This design was run with a modified .lib file in place of the original IHP SG13G2 PDK's. Gate delays, capacitances and power were changed (see the excerpt below), so these are not the results of the original IHP SG13G2. The PDK's .lef, .gds and wire RC files are unchanged.

===== src/rtl/lcd_timing_driver.sv =====
// lcd_timing_driver
//
// Source end of the RGB-LCD pixel interface. Two free-running counters walk
// the raster (h_cnt per pixel clock, v_cnt per line). Panel timing
// (HS/VS/DE) is decoded from them. The pixel colour mux is asked for
// column/row one cycle before DE so that its registered colour lands on
// lcd_rgb in the same cycle DE shows that pixel. A one-cycle frame_tick
// marks the end of the last active line for game logic.
//
// Ports:
//   lcd_pclk    in   1   pixel clock
//   rst_n       in   1   asynchronous, active-low reset
//   lcd_en      in   1   1 = run raster, 0 = hold idle
//   pixel_data  in   24  colour from pixel mux (1-cycle latency after xpos/ypos)
//   pixel_xpos  out  11  requested column, 0 outside the request window
//   pixel_ypos  out  11  requested row, 0 outside the request window
//   h_disp      out  11  constant active width
//   v_disp      out  11  constant active height
//   lcd_hs      out  1   horizontal sync, active low
//   lcd_vs      out  1   vertical sync, active low
//   lcd_de      out  1   data enable, active high
//   lcd_rgb     out  24  pixel bus to panel
//   lcd_bl      out  1   backlight enable (lcd_en delayed one clock)
//   frame_tick  out  1   one-cycle pulse after the last active line
module lcd_timing_driver #(
    parameter int H_SYNC  = 41,
    parameter int H_BACK  = 2,
    parameter int H_DISP  = 480,
    parameter int H_FRONT = 2,
    parameter int V_SYNC  = 10,
    parameter int V_BACK  = 2,
    parameter int V_DISP  = 272,
    parameter int V_FRONT = 2
) (
    input  logic        lcd_pclk,
    input  logic        rst_n,
    input  logic        lcd_en,
    input  logic [23:0] pixel_data,
    output logic [10:0] pixel_xpos,
    output logic [10:0] pixel_ypos,
    output logic [10:0] h_disp,
    output logic [10:0] v_disp,
    output logic        lcd_hs,
    output logic        lcd_vs,
    output logic        lcd_de,
    output logic [23:0] lcd_rgb,
    output logic        lcd_bl,
    output logic        frame_tick
);

    localparam logic [10:0] H_LAST      = 11'(H_SYNC + H_BACK + H_DISP + H_FRONT - 1);
    localparam logic [10:0] H_SYNC_END  = 11'(H_SYNC);
    localparam logic [10:0] H_START     = 11'(H_SYNC + H_BACK);
    localparam logic [10:0] H_END       = 11'(H_SYNC + H_BACK + H_DISP);
    localparam logic [10:0] H_REQ_START = 11'(H_SYNC + H_BACK - 1);
    localparam logic [10:0] H_REQ_END   = 11'(H_SYNC + H_BACK + H_DISP - 1);

    localparam logic [10:0] V_LAST      = 11'(V_SYNC + V_BACK + V_DISP + V_FRONT - 1);
    localparam logic [10:0] V_SYNC_END  = 11'(V_SYNC);
    localparam logic [10:0] V_START     = 11'(V_SYNC + V_BACK);
    localparam logic [10:0] V_END       = 11'(V_SYNC + V_BACK + V_DISP);
    localparam logic [10:0] V_ACT_LAST  = 11'(V_SYNC + V_BACK + V_DISP - 1);

    logic [10:0] h_cnt;
    logic [10:0] v_cnt;
    logic        running;
    logic        v_act;
    logic        h_act;
    logic        h_req;
    logic        data_req;

    // running is lcd_en delayed by one clock. The counters only advance once
    // running is set, so the first enabled cycle presents position (0,0) and
    // the next edge moves on to (1,0). Dropping lcd_en clears the counters
    // and running on the same edge, so the following cycle is fully idle.
    always_ff @(posedge lcd_pclk or negedge rst_n) begin
        if (!rst_n) begin
            h_cnt      <= '0;
            v_cnt      <= '0;
            running    <= 1'b0;
            frame_tick <= 1'b0;
        end else begin
            running    <= lcd_en;
            frame_tick <= lcd_en && running && (h_cnt == H_LAST) && (v_cnt == V_ACT_LAST);
            if (!lcd_en) begin
                h_cnt <= '0;
                v_cnt <= '0;
            end else if (running) begin
                if (h_cnt == H_LAST) begin
                    h_cnt <= '0;
                    v_cnt <= (v_cnt == V_LAST) ? '0 : v_cnt + 11'd1;
                end else begin
                    h_cnt <= h_cnt + 11'd1;
                end
            end
        end
    end

    // Everything panel-facing is gated by running, so reset and the idle
    // state show hs=vs=1, de=0, rgb=0 even though the counters sit at (0,0).
    // The request window leads DE by one column to cover the mux's register.
    always_comb begin
        v_act      = (v_cnt >= V_START) && (v_cnt < V_END);
        h_act      = (h_cnt >= H_START) && (h_cnt < H_END);
        h_req      = (h_cnt >= H_REQ_START) && (h_cnt < H_REQ_END);
        data_req   = running && v_act && h_req;
        lcd_hs     = !(running && (h_cnt < H_SYNC_END));
        lcd_vs     = !(running && (v_cnt < V_SYNC_END));
        lcd_de     = running && v_act && h_act;
        pixel_xpos = data_req ? (h_cnt - H_REQ_START) : '0;
        pixel_ypos = data_req ? (v_cnt - V_START) : '0;
        lcd_rgb    = lcd_de ? pixel_data : '0;
    end

    assign lcd_bl = running;
    assign h_disp = 11'(H_DISP);
    assign v_disp = 11'(V_DISP);

endmodule


===== config.mk =====
export PLATFORM = ihp-sg13g2
export DESIGN_NAME = lcd_timing_driver
export DESIGN_NICKNAME = d
export VERILOG_FILES = /design/src/rtl/lcd_timing_driver.sv
export SDC_FILE = /design/constraint.sdc
export NUM_CORES = 1
export LEC_CHECK = 0
export BUFFER_PORTS_ARGS = -buffer_cell sg13g2_buf_2
export CAP_MARGIN = 15
export CELL_PAD_IN_SITES_DETAIL_PLACEMENT = 1
export CELL_PAD_IN_SITES_GLOBAL_PLACEMENT = 1
export CORE_MARGIN = 17
export CORE_UTILIZATION = 39
export DETAILED_ROUTE_END_ITERATION = 7
export LIB_FILES = /design/modified/sg13g2_stdcell_typ_1p20V_25C.lib
export PLACE_DENSITY = 0.93
export SETUP_SLACK_MARGIN = 0.02
export SYNTH_ARGS = -nofsm -noshare
export SYNTH_HDL_FRONTEND = slang
export SYNTH_SLANG_ARGS = --single-unit

===== constraint.sdc =====
create_clock -name lcd_pclk -period 3.9 [get_ports lcd_pclk]
set_input_delay 0.78 -clock lcd_pclk [delete_from_list [all_inputs] [get_ports lcd_pclk]]
set_output_delay 0.78 -clock lcd_pclk [all_outputs]
set_load 0.02 [all_outputs]

===== ihp-sg13g2_excerpts/config.mk =====
# Some lines of ihp-sg13g2/config.mk
# The design's config.mk overrides what is set with ?=.
export DONT_USE_CELLS += \
sg13g2_lgcp_1 \
sg13g2_sighold \
sg13g2_slgcp_1 \
sg13g2_dfrbp_2
export IO_PLACER_V ?= Metal2
export IO_PLACER_H ?= Metal3
export MIN_ROUTING_LAYER    ?= Metal2
export MAX_ROUTING_LAYER    ?= Metal5

===== ihp-sg13g2_excerpts/tech.lef =====
# Some lines of ihp-sg13g2/lef/sg13g2_tech.lef
LAYER Metal1
  TYPE ROUTING ;
  DIRECTION HORIZONTAL ;
  PITCH 0.42 ;
  WIDTH 0.16 ;
END Metal1
LAYER Metal2
  TYPE ROUTING ;
  DIRECTION VERTICAL ;
  PITCH 0.48 ;
  WIDTH 0.20 ;
END Metal2
LAYER Metal3
  TYPE ROUTING ;
  DIRECTION HORIZONTAL ;
  PITCH 0.42 ;
  WIDTH 0.20 ;
END Metal3
LAYER Metal4
  TYPE ROUTING ;
  DIRECTION VERTICAL ;
  PITCH 0.48 ;
  WIDTH 0.20 ;
END Metal4
LAYER Metal5
  TYPE ROUTING ;
  DIRECTION HORIZONTAL ;
  PITCH 0.42 ;
  WIDTH 0.20 ;
END Metal5
# Some lines of ihp-sg13g2/lef/sg13g2_stdcell.lef
SITE CoreSite
  CLASS CORE ;
  SIZE 0.48 BY 3.78 ;
END CoreSite

===== ihp-sg13g2_excerpts/setRC.tcl =====
# Some lines of ihp-sg13g2/setRC.tcl
# kohm/um and pF/um, for estimates until the routed wires are extracted.
set_layer_rc -layer Metal2 -resistance 2.53519E-03 -capacitance 1.69121E-04
set_layer_rc -layer Metal3 -resistance 1.54329E-03 -capacitance 1.82832E-04
set_layer_rc -layer Metal4 -resistance 6.31424E-04 -capacitance 1.66454E-04
set_layer_rc -layer Metal5 -resistance 6.84051E-04 -capacitance 8.57431E-05
set_wire_rc -signal -resistance 2.07259E-03 -capacitance 1.73072E-04
set_wire_rc -clock -resistance 2.48603E-03 -capacitance 1.44812E-04

===== ihp-sg13g2_excerpts/modified/cells.lib =====
/* modified .lib (not the original values) */
/* Excerpt of the modified library that the flow read. It holds, for a selection of cell families,
   the type with the most instances after synthesis of run 1. It also covers part of the worst setup
   path after synthesis of run 1. Delay tables are given for some arcs of that path, cut to the rows
   and columns near its slews and loads. Of an arc's conditions, only those that set its delay on
   the path are kept. Further tables are examples, with their first few index points only. Other
   cells, attributes and tables are omitted. */
/* /design/modified/sg13g2_stdcell_typ_1p20V_25C.lib (modified) */
library (sg13g2_stdcell_typ_1p20V_25C) {
  delay_model : table_lookup;
  capacitive_load_unit (1,pf);
  leakage_power_unit : "1pW";
  time_unit : "1ns";
  voltage_unit : "1V";
  input_threshold_pct_fall : 50;
  input_threshold_pct_rise : 50;
  nom_voltage : 1.2;
  output_threshold_pct_fall : 50;
  output_threshold_pct_rise : 50;
  slew_lower_threshold_pct_fall : 20;
  slew_lower_threshold_pct_rise : 20;
  slew_upper_threshold_pct_fall : 80;
  slew_upper_threshold_pct_rise : 80;
  power_lut_template (POWER_7x7ds1) {
    variable_1 : input_transition_time;
    variable_2 : total_output_net_capacitance;
  }
  lu_table_template (TIMING_DELAY_7x7ds1) {
    variable_1 : input_net_transition;
    variable_2 : total_output_net_capacitance;
  }
  power_lut_template (passive_POWER_7x1ds1) {
    variable_1 : input_transition_time;
  }
  cell (sg13g2_a21oi_1) {
    area : 9.072;
    cell_leakage_power : 76.6996;
    pin (Y) {
      direction : "output";
      function : "!((A1*A2)+B1)";
    }
    pin (A1) {
      direction : "input";
      capacitance : 0.00337559;
    }
    pin (A2) {
      direction : "input";
      capacitance : 0.00341543;
    }
    pin (B1) {
      direction : "input";
      capacitance : 0.00322368;
    }
  }
  cell (sg13g2_a221oi_1) {
    area : 14.5152;
    pin (Y) {
      direction : "output";
      function : "!((A1*A2)+(B1*B2)+C1)";
      timing () {
        related_pin : "C1";
        timing_sense : negative_unate;
        timing_type : combinational;
        when : "(!A1 * !A2 * B1 * !B2)";
        cell_rise (TIMING_DELAY_7x7ds1) {
          index_1 ("0.0186, 0.0966");
          index_2 ("0.001, 0.0234, 0.039");
          values ( \
            "0.0517101, 0.193702, 0.290442", \
            "0.0758484, 0.221153, 0.318317" \
          );
        }
      }
    }
    pin (A1) {
      direction : "input";
      capacitance : 0.00332254;
    }
    pin (A2) {
      direction : "input";
      capacitance : 0.00336277;
    }
    pin (B1) {
      direction : "input";
      capacitance : 0.00327547;
    }
    pin (B2) {
      direction : "input";
      capacitance : 0.00338306;
    }
    pin (C1) {
      direction : "input";
      capacitance : 0.00319861;
    }
  }
  cell (sg13g2_and2_1) {
    area : 9.072;
    cell_leakage_power : 89.4465;
    pin (X) {
      direction : "output";
      function : "(A*B)";
      timing () {
        related_pin : "B";
        timing_sense : positive_unate;
        timing_type : combinational;
        cell_rise (TIMING_DELAY_7x7ds1) {
          index_1 ("0.0186, 0.0966, 0.174");
          index_2 ("0.001, 0.0234");
          values ( \
            "0.071573, 0.141104", \
            "0.1028, 0.173128", \
            "0.124089, 0.195627" \
          );
        }
      }
      internal_power () {
        related_pin : "B";
        rise_power (POWER_7x7ds1) {
          index_1 ("0.0186, 0.0966");
          index_2 ("0.001, 0.0234, 0.039");
          values ( \
            "0.0105686, 0.0111129, 0.0111161", \
            "0.0102351, 0.0107224, 0.0108527" \
          );
        }
      }
    }
    pin (A) {
      direction : "input";
      capacitance : 0.00259341;
    }
    pin (B) {
      direction : "input";
      capacitance : 0.00258684;
    }
  }
  cell (sg13g2_buf_1) {
    area : 7.2576;
    cell_leakage_power : 47.4363;
    pin (X) {
      direction : "output";
      function : "A";
      internal_power () {
        related_pin : "A";
        rise_power (POWER_7x7ds1) {
          index_1 ("0.0186, 0.0966");
          index_2 ("0.001, 0.0234, 0.039");
          values ( \
            "0.0104002, 0.0111464, 0.0111273", \
            "0.00990635, 0.010518, 0.0106578" \
          );
        }
      }
    }
    pin (A) {
      direction : "input";
      capacitance : 0.00210495;
    }
  }
  cell (sg13g2_buf_8) {
    area : 23.5872;
    pin (X) {
      direction : "output";
      function : "A";
      timing () {
        related_pin : "A";
        timing_sense : positive_unate;
        timing_type : combinational;
        cell_fall (TIMING_DELAY_7x7ds1) {
          index_1 ("0.0186, 0.0966");
          index_2 ("0.001, 0.1872");
          values ( \
            "0.0863659, 0.17616", \
            "0.137271, 0.228723" \
          );
        }
      }
    }
    pin (A) {
      direction : "input";
      capacitance : 0.00796618;
    }
  }
  cell (sg13g2_dfrbpq_1) {
    area : 48.9888;
    cell_leakage_power : 178.681;
    pin (Q) {
      direction : "output";
      function : "IQ";
      timing () {
        related_pin : "CLK";
        timing_sense : non_unate;
        timing_type : rising_edge;
        cell_fall (TIMING_DELAY_7x7ds1) {
          index_1 ("0.0186, 0.0966");
          index_2 ("0.001, 0.0234, 0.039");
          values ( \
            "0.205199, 0.278127, 0.324162", \
            "0.255219, 0.328314, 0.374532" \
          );
        }
      }
    }
    pin (CLK) {
      direction : "input";
      capacitance : 0.00337901;
      internal_power () {
        rise_power (passive_POWER_7x1ds1) {
          index_1 ("0.0186, 0.0966, 0.174");
          values ( \
            "0.0144713, 0.0139653, 0.0139998" \
          );
        }
      }
    }
    pin (D) {
      direction : "input";
      capacitance : 0.00173194;
    }
    pin (RESET_B) {
      direction : "input";
      capacitance : 0.00620573;
    }
    ff (IQ,IQN) {
      clear : "RESET_B'";
      clocked_on : "CLK";
      next_state : "D";
    }
  }
  cell (sg13g2_inv_1) {
    area : 5.4432;
    cell_leakage_power : 31.5016;
    pin (Y) {
      direction : "output";
      function : "!(A)";
      timing () {
        related_pin : "A";
        timing_sense : negative_unate;
        timing_type : combinational;
        cell_rise (TIMING_DELAY_7x7ds1) {
          index_1 ("0.0186, 0.0966, 0.174");
          index_2 ("0.001, 0.0234, 0.039");
          values ( \
            "0.0281736, 0.116309, 0.175548", \
            "0.0545718, 0.174509, 0.236109", \
            "0.0677592, 0.220611, 0.289395" \
          );
        }
      }
    }
    pin (A) {
      direction : "input";
      capacitance : 0.00381371;
    }
  }
  cell (sg13g2_nand2_1) {
    area : 7.2576;
    cell_leakage_power : 39.8103;
    pin (Y) {
      direction : "output";
      function : "!(A*B)";
      timing () {
        related_pin : "A";
        timing_sense : negative_unate;
        timing_type : combinational;
        cell_rise (TIMING_DELAY_7x7ds1) {
          index_1 ("0.0186, 0.0966, 0.174");
          index_2 ("0.001, 0.0234, 0.039");
          values ( \
            "0.0170385, 0.0651452, 0.097572", \
            "0.0327792, 0.0971347, 0.130718", \
            "0.0406345, 0.122481, 0.160076" \
          );
        }
      }
    }
    pin (A) {
      direction : "input";
      capacitance : 0.00369399;
    }
    pin (B) {
      direction : "input";
      capacitance : 0.00381199;
    }
  }
  cell (sg13g2_nor2_1) {
    area : 7.2576;
    cell_leakage_power : 41.4618;
    pin (Y) {
      direction : "output";
      function : "!(A+B)";
    }
    pin (A) {
      direction : "input";
      capacitance : 0.00337515;
    }
    pin (B) {
      direction : "input";
      capacitance : 0.00324016;
    }
  }
  cell (sg13g2_nor4_2) {
    area : 21.7728;
    pin (Y) {
      direction : "output";
      function : "!(A+B+C+D)";
      timing () {
        related_pin : "B";
        timing_sense : negative_unate;
        timing_type : combinational;
        cell_rise (TIMING_DELAY_7x7ds1) {
          index_1 ("0.0186, 0.0966");
          index_2 ("0.001, 0.0468");
          values ( \
            "0.0840576, 0.301155", \
            "0.1041, 0.322247" \
          );
        }
      }
    }
    pin (A) {
      direction : "input";
      capacitance : 0.00639236;
    }
    pin (B) {
      direction : "input";
      capacitance : 0.00634605;
    }
    pin (C) {
      direction : "input";
      capacitance : 0.00629599;
    }
    pin (D) {
      direction : "input";
      capacitance : 0.00614271;
    }
  }
  cell (sg13g2_o21ai_1) {
    area : 9.072;
    cell_leakage_power : 54.4552;
    pin (Y) {
      direction : "output";
      function : "!((A1+A2)*B1)";
      timing () {
        related_pin : "A1";
        timing_sense : negative_unate;
        timing_type : combinational;
        cell_rise (TIMING_DELAY_7x7ds1) {
          index_1 ("0.0186, 0.0966, 0.174");
          index_2 ("0.001, 0.0234, 0.039");
          values ( \
            "0.0634994, 0.212446, 0.314435", \
            "0.0905809, 0.24323, 0.345488", \
            "0.10819, 0.269577, 0.372209" \
          );
        }
      }
    }
    pin (A1) {
      direction : "input";
      capacitance : 0.00370871;
    }
    pin (A2) {
      direction : "input";
      capacitance : 0.00367466;
    }
    pin (B1) {
      direction : "input";
      capacitance : 0.00353059;
    }
  }
  cell (sg13g2_or4_1) {
    area : 14.5152;
    cell_leakage_power : 54.608;
    pin (X) {
      direction : "output";
      function : "(A+B+C+D)";
      timing () {
        related_pin : "A";
        timing_sense : positive_unate;
        timing_type : combinational;
        cell_fall (TIMING_DELAY_7x7ds1) {
          index_1 ("0.0186, 0.0966, 0.174");
          index_2 ("0.001, 0.0234");
          values ( \
            "0.216137, 0.317019", \
            "0.246512, 0.347369", \
            "0.268423, 0.370006" \
          );
        }
      }
    }
    pin (A) {
      direction : "input";
      capacitance : 0.00266549;
    }
    pin (B) {
      direction : "input";
      capacitance : 0.00257206;
    }
    pin (C) {
      direction : "input";
      capacitance : 0.00253832;
    }
    pin (D) {
      direction : "input";
      capacitance : 0.00245376;
    }
  }
  cell (sg13g2_tiehi) {
    area : 7.2576;
    cell_leakage_power : 41.2269;
    pin (L_HI) {
      direction : "output";
      function : "1";
    }
  }
  cell (sg13g2_xnor2_1) {
    area : 14.5152;
    cell_leakage_power : 114.913;
    pin (Y) {
      direction : "output";
      function : "!(A^B)";
      timing () {
        related_pin : "A";
        timing_sense : non_unate;
        timing_type : combinational;
        cell_rise (TIMING_DELAY_7x7ds1) {
          index_1 ("0.0186, 0.0966");
          index_2 ("0.001, 0.0234");
          values ( \
            "0.0549401, 0.188279", \
            "0.0827572, 0.220769" \
          );
        }
      }
    }
    pin (A) {
      direction : "input";
      capacitance : 0.00511583;
    }
    pin (B) {
      direction : "input";
      capacitance : 0.00463036;
    }
  }
}

# results with the modified .lib
======== Word level (Yosys, flattened, before mapping) ========
Cells that the tools add are included.
cells by class
  muxes and demuxes ....................... 10
  reduce and logical (&&, ||, !) cells .... 14
  $add $sub $neg .......................... 4
  $lt $le $gt $ge ......................... 8
  eq/ne operators ......................... 5
operator list
  kind                   number
  $mux 11                9
  $mux 24                1
  $add 11x1->11 const B  2
  $eq 11x9->1 const B    2
  $ge 11x6->1 const B    2
  $lt 11x10->1 const B   2
  $eq 11x10->1 const B   1
  $ge 11x4->1 const B    1
  $logic_and 1x1->1      11
  $lt 11x4->1 const B    1
  $lt 11x6->1 const B    1
  $lt 11x9->1 const B    1
  $sub 11x4->11 const B  1
  $sub 11x6->11 const B  1
  $ne 2x1->1 const B     2
  $logic_not 1->1        2
  $reduce_and 2->1       1
storage, ports and cells
  output and inout bits ................... 73
  logic and storage cells ................. 45
  register bits ........................... 24
  input port bits ......................... 27

======== Depth between registers and ports, before layout ========
Gate-level depths: netlist of run 1.
  depth in word-level cells ............... 5
  mapped depth ............................ 8
  gate-level depth less buffers ........... 5

======== Worst setup path after synthesis of run 1 ========
Ideal clock, no wire load.
  path kind ............................... reg2out
  start point ............................. register h_cnt[7]
  end point ............................... output lcd_rgb[14]
  arrival ................................. 1.351 ns
  setup slack ............................. 1.769 ns
  buffers on the path ..................... 3
  cell stages (with the launch flop) ...... 9
  cells stage by stage .................... dfrbpq_1 buf_8 nor4_2 a21oi_1 or4_1 a221oi_1 buf_8 buf_8 and2_1
on the way
  cells in the longest elaborated chain, start to end .. 4
  elaborated cells on any way between the ends .. 5
  those cells by class .................... order compare (2); mux (1); reduce/logical (2)
ends and longest elaborated chain
  item                                         line  text
  start, declared                              64    logic [10:0] h_cnt;
  start signal, assigned                       93    h_cnt <= h_cnt + 11'd1;
  $ge 11x6->1 or $lt 11x10->1 (tied branches)  104   h_act = (h_cnt >= H_START) && (h_cnt < H_END);
  $logic_and 1x1->1 *                          104
  $logic_and 1x1->1 *                          109   lcd_de = running && v_act && h_act;
  via lcd_de                                   45    output logic lcd_de,
  $mux 24 *                                    112   lcd_rgb = lcd_de ? pixel_data : '0;
  end, declared                                46    output logic [23:0] lcd_rgb,
The timed path passes the listed nets; every way through them passes the cells marked *.

======== Final worst setup path of run 1 ========
  start point ............................. register v_cnt[5]
  end point ............................... output lcd_rgb[20]
on the way
  cells in the longest elaborated chain, start to end .. 5
  elaborated cells on any way between the ends .. 6
  those cells by class .................... order compare (2); mux (1); reduce/logical (3)
ends and longest elaborated chain
  item                                        line  text
  start, declared                             65    logic [10:0] v_cnt;
  start signal, assigned                      91    v_cnt <= (v_cnt == V_LAST) ? '0 : v_cnt + 11'd1;
  $ge 11x4->1 or $lt 11x9->1 (tied branches)  103   v_act = (v_cnt >= V_START) && (v_cnt < V_END);
  $logic_and 1x1->1 *                         103
  $logic_and 1x1->1 * (2 in series)           109
  $mux 24 *                                   112
Every way passes the cells marked *; elsewhere a longest branch is shown, timed or not.

======== Use of the excerpt's cells after synthesis of run 1 ========
instances and area
  cell              number  total area (µm²)
  buf_1             35      254.0
  nor2_1            34      246.8
  and2_1            29      263.1
  dfrbpq_1          24      1,175.7
  nand2_1           16      116.1
  a21oi_1           15      136.1
  xnor2_1           12      174.2
  o21ai_1           12      108.9
  inv_1             11      59.9
  buf_8             6       141.5
  or4_1             4       58.1
  nor4_2            1       21.8
  a221oi_1          1       14.5
  tiehi             1       7.3
  other types (18)  76      829.1
  total             277     3,606.9

======== Worst setup path after synthesis of run 1, arc by arc ========
Ideal clock, no wire load.
launch
  path kind ............................... reg2out
  launch clock arrival .................... 0.0000 ns
arcs
  cell      pins    edges       slew at the input (ns)  load capacitance (pF)  cell delay (ns)
  dfrbpq_1  CLK->Q  rise->fall  0.0000                  0.0078                 0.2155
  buf_8     A->X    fall->fall  0.0453                  0.0275                 0.1167
  nor4_2    B->Y    fall->rise  0.0366                  0.0121                 0.1412
  a21oi_1   A1->Y   rise->fall  0.1311                  0.0026                 0.0725
  or4_1     A->X    fall->fall  0.0476                  0.0092                 0.2645
  a221oi_1  C1->Y   fall->rise  0.0719                  0.0081                 0.1139
  buf_8     A->X    rise->rise  0.1452                  0.0294                 0.1652
  buf_8     A->X    rise->rise  0.0463                  0.0438                 0.1180
  and2_1    B->X    rise->rise  0.0495                  0.0200                 0.1432
at the end point
  arrival ................................. 1.3508 ns
  required time ........................... 3.1200 ns
  setup slack ............................. 1.7692 ns

# results with the modified .lib
==> results of run 1 <==
## cell usage after synthesis (all sizes together)
master | instances | share of area
a21o | 1 | 0.0035
a21oi | 15 | 0.038
a221oi | 1 | 0.0040
a22oi | 3 | 0.0090
and2 | 29 | 0.073
and3 | 1 | 0.0035
and4 | 6 | 0.024
buf | 49 | 0.13
dfrbpq | 24 | 0.33
inv | 11 | 0.017
nand2 | 16 | 0.032
nand2b | 2 | 0.0065
nand3 | 10 | 0.025
nand3b | 1 | 0.0035
nand4 | 12 | 0.036
nor2 | 34 | 0.068
nor2b | 4 | 0.011
nor3 | 8 | 0.020
nor4 | 7 | 0.024
o21ai | 12 | 0.030
or2 | 3 | 0.0075
or3 | 2 | 0.0070
or4 | 4 | 0.016
tiehi | 1 | 0.0020
tielo | 1 | 0.0020
xnor2 | 12 | 0.048
xor2 | 8 | 0.032
## registers in the layout, indices dropped and copies added, names as in the netlist
name,cells
h_cnt,11
v_cnt,11
frame_tick,1
lcd_bl,1
## power groups by stage
stage               sequential [W]  combinational [W]  clock, W
floorplan                 0.000452          0.0000456         0
global placement          0.000454          0.0000599         0
detailed placement        0.000454          0.0000617         0
CTS                       0.000445          0.0000619  0.000148
global route              0.000445          0.0000684  0.000156
finish                    0.000446          0.0000631  0.000144
## per-layer routing
layer	vias up	wire length (um)
Metal1	1038	-
Metal2	914	4840
Metal3	51	4380
Metal4	0	348
Metal5	-	0
## worst paths after layout
check	slack, ns	from	end	cells past startpoint
worst max-delay path	0.95	v_cnt[5]	lcd_rgb[20]	8
worst min-delay path	0.43	v_cnt[10]	v_cnt[10]	2
worst max register to register	2.37	h_cnt[4]	v_cnt[4]	6
worst min register to register	0.43	v_cnt[10]	v_cnt[10]	2
max in group asynchronous	2.55	rst_n	h_cnt[9]	2
min in group asynchronous	0.79	rst_n	v_cnt[10]	1
## cell type report
| type | count | area, sq um |
|---|---|---|
| Multi-Input combinational cell | 191 | 1890 |
| Timing Repair Buffer | 92 | 800 |
| Sequential cell | 24 | 1180 |
| Inverter | 11 | 59.9 |
| Clock buffer | 5 | 72.6 |
| Tie cell | 26 | 189 |
| Fill cell | 669 | 4480 |
## metrics by stage
step / setup slack, ns / total power [W] / hold WS [ns]
floorplan: 1.77 / 0.000497 / 0.376
global placement: 1.40 / 0.000514 / 0.402
detailed placement: 1.26 / 0.000516 / 0.409
CTS: 0.928 / 0.000655 / 0.436
global route: 0.737 / 0.000670 / 0.464
finish: 0.953 / 0.000653 / 0.435
## kinds of logic (layout without fill, tap and decap cells)
| family | count (synthesis) | count (layout) | synth area share |
|---|---|---|---|
| other | 2 | 26 | 0.00402 |
| XOR/XNOR | 20 | 20 | 0.0805 |
| AND/OR/NAND/NOR | 139 | 139 | 0.359 |
| buffers and inverters | 60 | 108 | 0.146 |
| AO/OA/AOI/OAI | 32 | 32 | 0.0845 |
| flip-flops | 24 | 24 | 0.326 |
## worst max-delay path, stage by stage, from the launching register on
cell and delay, ns:
dfrbpq_1 0.37, nor3_1 0.21, a21oi_1 0.09, or4_1 0.26
a221oi_1 0.15, buf_1 0.27, buf_1 0.26, and2_1 0.14
buf_2 0.14
==> out/results.ini, run 1 <==
[power]
clockPowerShare=0.221
irDropWorstVdd_v=0.00101
net-switching-power_w=0.0000989
power.density_cell_area_nw_per_um2=156
cell_internal_pwr_w=0.000553
sw_frac_of_total=0.152
pwr-share-comb=0.097
seq_power_share=0.683
p_leak_nw=172

[die]
initial_utilization=0.416
tap_cells=0
die_footprint_sq_um=16900
floorplan.core_area_sq_um=8670
design.portCount=100
fp-row-count=24
floorplan.die.height_um=130
fp.dieW_um=130

[critical_path]
setup.worst_path.class=flop to output pin
worstSetupEndpointType=output pin
crit_path_max_fanout=8
critPathRequiredTime_ns=3.12
worst-endpoint-arrival_ns=2.17
timing.critical_path.from_type=flop

[global_routing]
grtUsageTotal=0.0767
metal2_usage=0.203
first_global_vias=2061
globalRoutemetal4Util=0
grt_start_max_net_pins=9
grt_overflow=0
groute.layer.metal3.usage=0.115
gr-max-usage-layer=Metal2
initial_antenna_violation_count=0
grt_first_pass_wirelength_um=14800

[layout]
antenna_cells=0
finalNetCount=378
layout-area-overhead-vs-synth_pct=16.0
design_area_sq_um=4190
mostFrequentLayoutCells=73 x buf_2, 34 x nor2_1, 29 x and2_1, 24 x dfrbpq_1, 20 x tielo
mostFrequentLayoutCell=buf_2
post_route_cells_drive_above_1_share=0.232
final_cells=349
finalCoreUtilization=0.483

[outcome]
outcome=finished, final reports clean

[clock_network]
clock_sinks=24
cts_setup_buffers=0
cts.clk_slew.worst_paths_ns=0.07
cts_hold_repair.buffers=0
htree_num_levels=2
clock-root-buffer=buf_4
clock_tree.buffer_depth=2
cts_tree=done
number_of_resized_instances_in_the_post_cts_repair_step=0
cts-buffers-inserted=5
worst_skew_pair.late_latency_ns=0.27

[sta]
final-max-slew-violation-count=0
finalSetupViolations=0
hold_vio_cnt_final=0
number_of_max_fanout_violations_in_the_final_report=0
fmaxAchievable_mhz=339
max_slew_margin=0.832
fin_tns_setup_ns=0
max_slew.worst_pin.slew_ns=0.422
fin_worst_skew_ns=0.00394
period_share=0.756
layout_min_cycle_time_ns=2.95
grt_setup_unrepaired=false

[drt]
drt_iter0_markers=129
drc=0
routedWlPerCell_um=27.4
routed-via-count=2003
router_iterations_before_antenna_repair=4
per_cell_via_count_in_the_routed_design=5.74
detail_route.wirelength_um=9570
drtAntennaViolNets=0

[place]
placedCellCount=344
hpwl_um=8020
quantity_of_i_o_buffers_inserted_on_ports=73
globalplace.congestion=0.597
instance_area_at_placement_sq_um=4110

[logic_synthesis]
synth_area_per_cell_sq_um=13.0
synthesis.instances=277
synth.yosys.seq_area_share=0.326
mappedNetlistArea_sq_um=3610
count_of_cell_types_in_the_netlist=32
yosys_warnings=1
seq_cells_post_synth=24

[flow_run]
max-cap-violations=0

[min_path]
min_path_type=flop to flop

Power figures use the tool's default switching activity.
==> inputs of run 2 (changes only) <==
--- a/config.mk
+++ b/config.mk
@@ -5,15 +5,16 @@
 export SDC_FILE = /design/constraint.sdc
 export NUM_CORES = 1
 export LEC_CHECK = 0
+export ABC_AREA = 1
 export BUFFER_PORTS_ARGS = -buffer_cell sg13g2_buf_2
 export CAP_MARGIN = 15
 export CELL_PAD_IN_SITES_DETAIL_PLACEMENT = 1
 export CELL_PAD_IN_SITES_GLOBAL_PLACEMENT = 1
 export CORE_MARGIN = 17
-export CORE_UTILIZATION = 39
+export CORE_UTILIZATION = 34
 export DETAILED_ROUTE_END_ITERATION = 7
 export LIB_FILES = /design/modified/sg13g2_stdcell_typ_1p20V_25C.lib
-export PLACE_DENSITY = 0.93
+export PLACE_DENSITY = 0.83
 export SETUP_SLACK_MARGIN = 0.02
 export SYNTH_ARGS = -nofsm -noshare
 export SYNTH_HDL_FRONTEND = slang
==> constraint.sdc (replaced) <==
create_clock -name lcd_pclk -period 2.5 [get_ports lcd_pclk]
set_input_delay 0.5 -clock lcd_pclk [delete_from_list [all_inputs] [get_ports lcd_pclk]]
set_output_delay 0.5 -clock lcd_pclk [all_outputs]
set_load 0.02 [all_outputs]
# results with the modified .lib
==> run 2 against run 1 <==
Effect of this change:
- clock power increased by 58%
- clock skew increased by 0.0039 ns
- sequential power increased by 62%
- count of clock-buffer cells in the layout unchanged
- sequential cell count unchanged
- synthesized area increased by 18%
==> out/results.ini, run 2 <==
[global_routing]
grt_overflow=0
grtUsageTotal=0.0645
grt_first_pass_wirelength_um=15800
initial_antenna_violation_count=0
grt_start_max_net_pins=9
first_global_vias=2407

[logic_synthesis]
mappedNetlistArea_sq_um=4260
post-synth-top-area-cell=dfrbpq_1
synth.top_cells.by_area=dfrbpq_1 28%, nand2_1 11%, nor3_2 8.1%
synth_top_flop_cell=dfrbpq_1
area_share_of_the_largest_cell_type_after_synthesis=0.276
yosysMostFrequentCell=nand2_1
post_synth_most_frequent_cells=62 x nand2_1, 44 x inv_1, 43 x nor2_1, 26 x buf_1, 24 x dfrbpq_1
synth.yosys.seq_area_share=0.276
synthesis.instances=350
seq_cells_post_synth=24
synth_area_per_cell_sq_um=12.2
yosys_warnings=1
count_of_cell_types_in_the_netlist=31

[critical_path]
worst-r2r-setup-slack_ns=1.04
critPathRequiredTime_ns=2.00
setup.worst_path.class=flop to output pin
crit_path_max_fanout=8
worstSetupEndpointType=output pin
timing.critical_path.from_type=flop
worst-endpoint-arrival_ns=1.83

[drt]
routed-via-count=2260
detail_route.wirelength_um=10200
drtAntennaViolNets=0
per_cell_via_count_in_the_routed_design=5.21
router_iterations_before_antenna_repair=4
routedWlPerCell_um=23.4
drt_iter0_markers=92
drc=0

[flow_run]
max-cap-violations=0

[power]
p_leak_nw=290
power.density_cell_area_nw_per_um2=223
irDropWorstVdd_v=0.00567
total_power_w=0.00107

[clock_network]
cts_hold_repair.buffers=0
cts.clk_slew.worst_paths_ns=0.06
clock-root-buffer=buf_4
clock_tree.buffer_depth=2
worst_skew_pair.late_latency_ns=0.28
htree_num_levels=2
cts-buffers-inserted=5
clock_sinks=24
cts_tree=done

[layout]
finalNetCount=463
sequential_cell_area_sq_um=1180
mostFrequentLayoutCell=buf_2
post_route_cells_drive_above_1_share=0.304
top_regs=h_cnt (11), v_cnt (11)
layout.filler_cells=981
multi_input_area_sq_um=2200
layout-area-overhead-vs-synth_pct=12.6
mostFrequentLayoutCells=74 x buf_2, 62 x nand2_1, 44 x inv_1, 43 x nor2_1, 23 x dfrbpq_1
finalCoreUtilization=0.393
antenna_cells=0

[place]
hpwl_um=8560
quantity_of_i_o_buffers_inserted_on_ports=73
globalplace.congestion=0.502
worst_slack_at_placement_ns=0.379

[sta]
fmaxAchievable_mhz=430
timing.final.ws_setup_ns=0.174
fin_worst_skew_ns=0.00782
number_of_max_fanout_violations_in_the_final_report=0
max_slew_margin=0.860
hold_vio_cnt_final=0
max_slew.worst_pin.slew_ns=0.350
final-max-slew-violation-count=0
period_share=0.930
grt_setup_unrepaired=false
fin_tns_setup_ns=0
layout_min_cycle_time_ns=2.33
whs_ns=0.385
finalSetupViolations=0

[die]
fp.dieW_um=146
design.portCount=100
fp-row-count=29
tap_cells=0
die_footprint_sq_um=21300
initial_utilization=0.349
floorplan.die.height_um=146
floorplan.core_area_sq_um=12200

[outcome]
outcome=finished, final reports clean

[min_path]
min_path_type=flop to flop

run 2: worst max-delay path: stages (launching register included):
cell and delay [ns]:
dfrbpq_1 0.30, inv_1 0.17, nor2_2 0.09, o21ai_1 0.13, nor2b_2 0.16, nand3_1 0.22, buf_2 0.29, nor2_2 0.06
buf_2 0.14
run 2: cells by family (layout without fill, tap and decap cells):
| family | after synthesis | after routing | share of synthesized area |
|---|---|---|---|
| AO/OA/AOI/OAI | 23 | 23 | 0.0512 |
| XOR/XNOR | 10 | 10 | 0.0341 |
| buffers and inverters | 90 | 150 | 0.202 |
| flip-flops | 24 | 24 | 0.276 |
| other | 2 | 26 | 0.00341 |
| AND/OR/NAND/NOR | 201 | 201 | 0.433 |
run 2: what timing repair did:
action                                  in CTS  in global routing
setup buffers                                0                  9
endpoints found under the hold margin        0                  0
resized for setup                            0                  5
endpoints found under the setup margin       0                 28
run 2: final timing paths:
| check | cells after the start | endpoint | start |
|---|---|---|---|
| setup / recovery | 8 | pixel_ypos[1] | v_cnt[4] |
| hold / removal | 2 | v_cnt[10] | v_cnt[10] |
| setup reg to reg | 9 | v_cnt[9] | h_cnt[6] |
| hold reg to reg | 2 | v_cnt[10] | v_cnt[10] |
| max in group asynchronous | 2 | h_cnt[1] | rst_n |
| min in group asynchronous | 1 | v_cnt[5] | rst_n |
run 2: area by class of cell:
type                       instances  area share
sequential                        24       0.246
timing repair buffer              95       0.175
clock buffer                       5      0.0151
multi-input combinational        234       0.460
inverter                          50      0.0651
tie                               26      0.0394
run 2: stage by stage:
step | cells | instance area, sq um
2_1_floorplan | 374 | 4430
3_3_place_gp | 420 | 4640
3_5_place_dp | 420 | 4640
4_1_cts | 425 | 4710
5_1_grt | 434 | 4790
6_report | 434 | 4790
run 2: layer usage:
metal,vias up,GRT usage,routed length (um)
Metal3,26,0.0880,3810
Metal2,1016,0.182,6240
Metal1,1218,-,-
Metal4,0,0,125
Metal5,-,0,0
run 2: power breakdown:
part	internal, W	switching [W]
Sequential	0.000703	0.0000185
Combinational	0.0000476	0.0000729
Clock	0.000134	0.0000936
==> inputs of run 3 (changes only) <==
--- a/config.mk
+++ b/config.mk
@@ -6,7 +6,7 @@
 export NUM_CORES = 1
 export LEC_CHECK = 0
 export ABC_AREA = 1
-export BUFFER_PORTS_ARGS = -buffer_cell sg13g2_buf_2
+export BUFFER_PORTS_ARGS = -buffer_cell sg13g2_buf_1
 export CAP_MARGIN = 15
 export CELL_PAD_IN_SITES_DETAIL_PLACEMENT = 1
 export CELL_PAD_IN_SITES_GLOBAL_PLACEMENT = 1
# results with the modified .lib
==> run 3 against run 2 <==
Effect of this change:
- final area fell by 3.1%
- sequential power barely moved
- non-clock buffer count fell by 4
- power fell by 0.38%
- largest cell class unchanged
- largest power group unchanged
==> out/results.ini, run 3 (synthesized netlist as in run 2, its figures left out) <==
[layout]
finalNetCount=459
finalCoreUtilization=0.380
layout.filler_cells=999
antenna_cells=0
top_regs=h_cnt (11), v_cnt (11)
sequential_cell_area_sq_um=1180
multi_input_area_sq_um=2200
mostFrequentLayoutCells=85 x buf_1, 62 x nand2_1, 44 x inv_1, 43 x nor2_1, 23 x dfrbpq_1
design_area_sq_um=4640
layout-area-overhead-vs-synth_pct=9.08
post_route_cells_drive_above_1_share=0.144
mostFrequentLayoutCell=buf_1

[drt]
per_cell_via_count_in_the_routed_design=5.18
dr_wl_metal4_um=61
routedWlPerCell_um=23.8
drc=0
dr.max_layer_used=Metal4
routed-via-count=2226
dr_wl_metal3_um=3670
routedLengthmetal2_um=6480
drt_iter0_markers=116
drtAntennaViolNets=0
router_iterations_before_antenna_repair=4
detail_route.wirelength_um=10200

[critical_path]
reg2regPathDepth=8
worstSetupEndpointType=output pin
timing.critical_path.slowest_stage_cell=dfrbpq_1
timing.critical_path.from_type=flop
crit_buf_inv=3
crit_path_max_fanout=8
critPathRequiredTime_ns=2.00
cpLargestDelayFamily=buffers and inverters
worst-endpoint-arrival_ns=1.83
setup.worst_path.class=flop to output pin
worst_path_most_repeated_cell=buf_1
worst-path-stages=7
cp_cell_sequence=inv_8 > nand4_1 > o21ai_1 > nand3b_1 > buf_1 > nor3_1 > buf_1
worst_path_largest_cell_delay_ns=0.43

[clock_network]
htree_num_levels=2
clock_sinks=24
cts-buffers-inserted=5
cts_hold_repair.buffers=0
clock_tree.buffer_depth=2
worst_skew_pair.late_latency_ns=0.29
clock-root-buffer=buf_4
cts_tree=done
cts.clk_slew.worst_paths_ns=0.07

[sta]
whs_ns=0.392
fmaxAchievable_mhz=430
layout_min_cycle_time_ns=2.33
final-max-slew-violation-count=0
number_of_max_fanout_violations_in_the_final_report=0
max_slew.worst_pin.slew_ns=0.388
fin_tns_setup_ns=0
finalSetupViolations=0
max_slew_margin=0.845
hold_vio_cnt_final=0
period_share=0.931
fin_worst_skew_ns=0.00915
grt_setup_unrepaired=false

[die]
fp.dieW_um=146
floorplan.die.height_um=146
die_footprint_sq_um=21300
fp-row-count=29
initial_utilization=0.349
floorplan.core_area_sq_um=12200
design.portCount=100
tap_cells=0

[place]
instance_area_at_placement_sq_um=4520
quantity_of_i_o_buffers_inserted_on_ports=73
globalplace.congestion=0.501
hpwl_um=8690

[min_path]
worst_hold_path_cell_count=2
min_path_type=flop to flop

[global_routing]
first_global_vias=2320
grt_start_max_net_pins=9
initial_antenna_violation_count=0
grt_first_pass_wirelength_um=15600
grt_overflow=0
grtUsageTotal=0.0641

[outcome]
outcome=finished, final reports clean

[power]
p_leak_nw=293
total_power_w=0.00107
irDropWorstVdd_v=0.00168
power.density_cell_area_nw_per_um2=230

[flow_run]
max-cap-violations=0

==> run 3: changes by cell type in the layout (fill, tap and decap cells not counted) <==
cell   delta
buf_1    +66
buf_4     +1
buf_2    -71
==> run 3: power by group <==
part / internal, W / switching, W / total [W]
Sequential: 0.000703 / 0.0000192 / 0.000723
Clock: 0.000134 / 0.0000945 / 0.000229
Combinational: 0.0000401 / 0.0000745 / 0.000115
Total: 0.000878 / 0.000188 / 0.00107
==> run 3: area by class of cell <==
type                            count  area share
Clock buffer                        5      0.0156
Timing Repair Buffer               91       0.148
Sequential cell                    24       0.254
Tie cell                           26      0.0406
Inverter                           50      0.0672
Multi-Input combinational cell    234       0.475
==> run 3: routing by layer <==
metal / GRT usage / vias to the layer above
Metal3: 0.0814 / 20
Metal4: 0 / 0
Metal1: - / 1207
Metal2: 0.189 / 999
Metal5: 0 / -
==> run 3: through the flow <==
| stage | setup WS (ns) | instances |
|---|---|---|
| after floorplan | 0.826 | 374 |
| after global placement | 0.375 | 421 |
| after detailed placement | 0.333 | 421 |
| after CTS | 0.0469 | 426 |
| after global routing | 0.0269 | 430 |
| final | 0.174 | 430 |
==> run 3: final timing paths <==
path                            slack, ns          to     start
worst max register to register       0.99    v_cnt[4]  h_cnt[4]
min in group asynchronous            0.64    v_cnt[3]     rst_n
worst max-delay path                 0.17  lcd_rgb[2]  h_cnt[4]
worst min register to register       0.39    v_cnt[6]  v_cnt[6]
max in group asynchronous            1.34    h_cnt[8]     rst_n
worst min-delay path                 0.39    v_cnt[6]  v_cnt[6]
==> run 3: what timing repair did <==
action	4_1_cts	5_1_grt
endpoints found under the setup margin	8	27
pin swaps	0	1
setup buffers	0	4
gates resized for setup	1	6
hold endpoints to repair	0	0
==> run 3: worst min-delay path, cell delays in order (launching register included) <==
cell	delay (ns)
dfrbpq_1	0.28
nand2_1	0.04
nand2_1	0.03
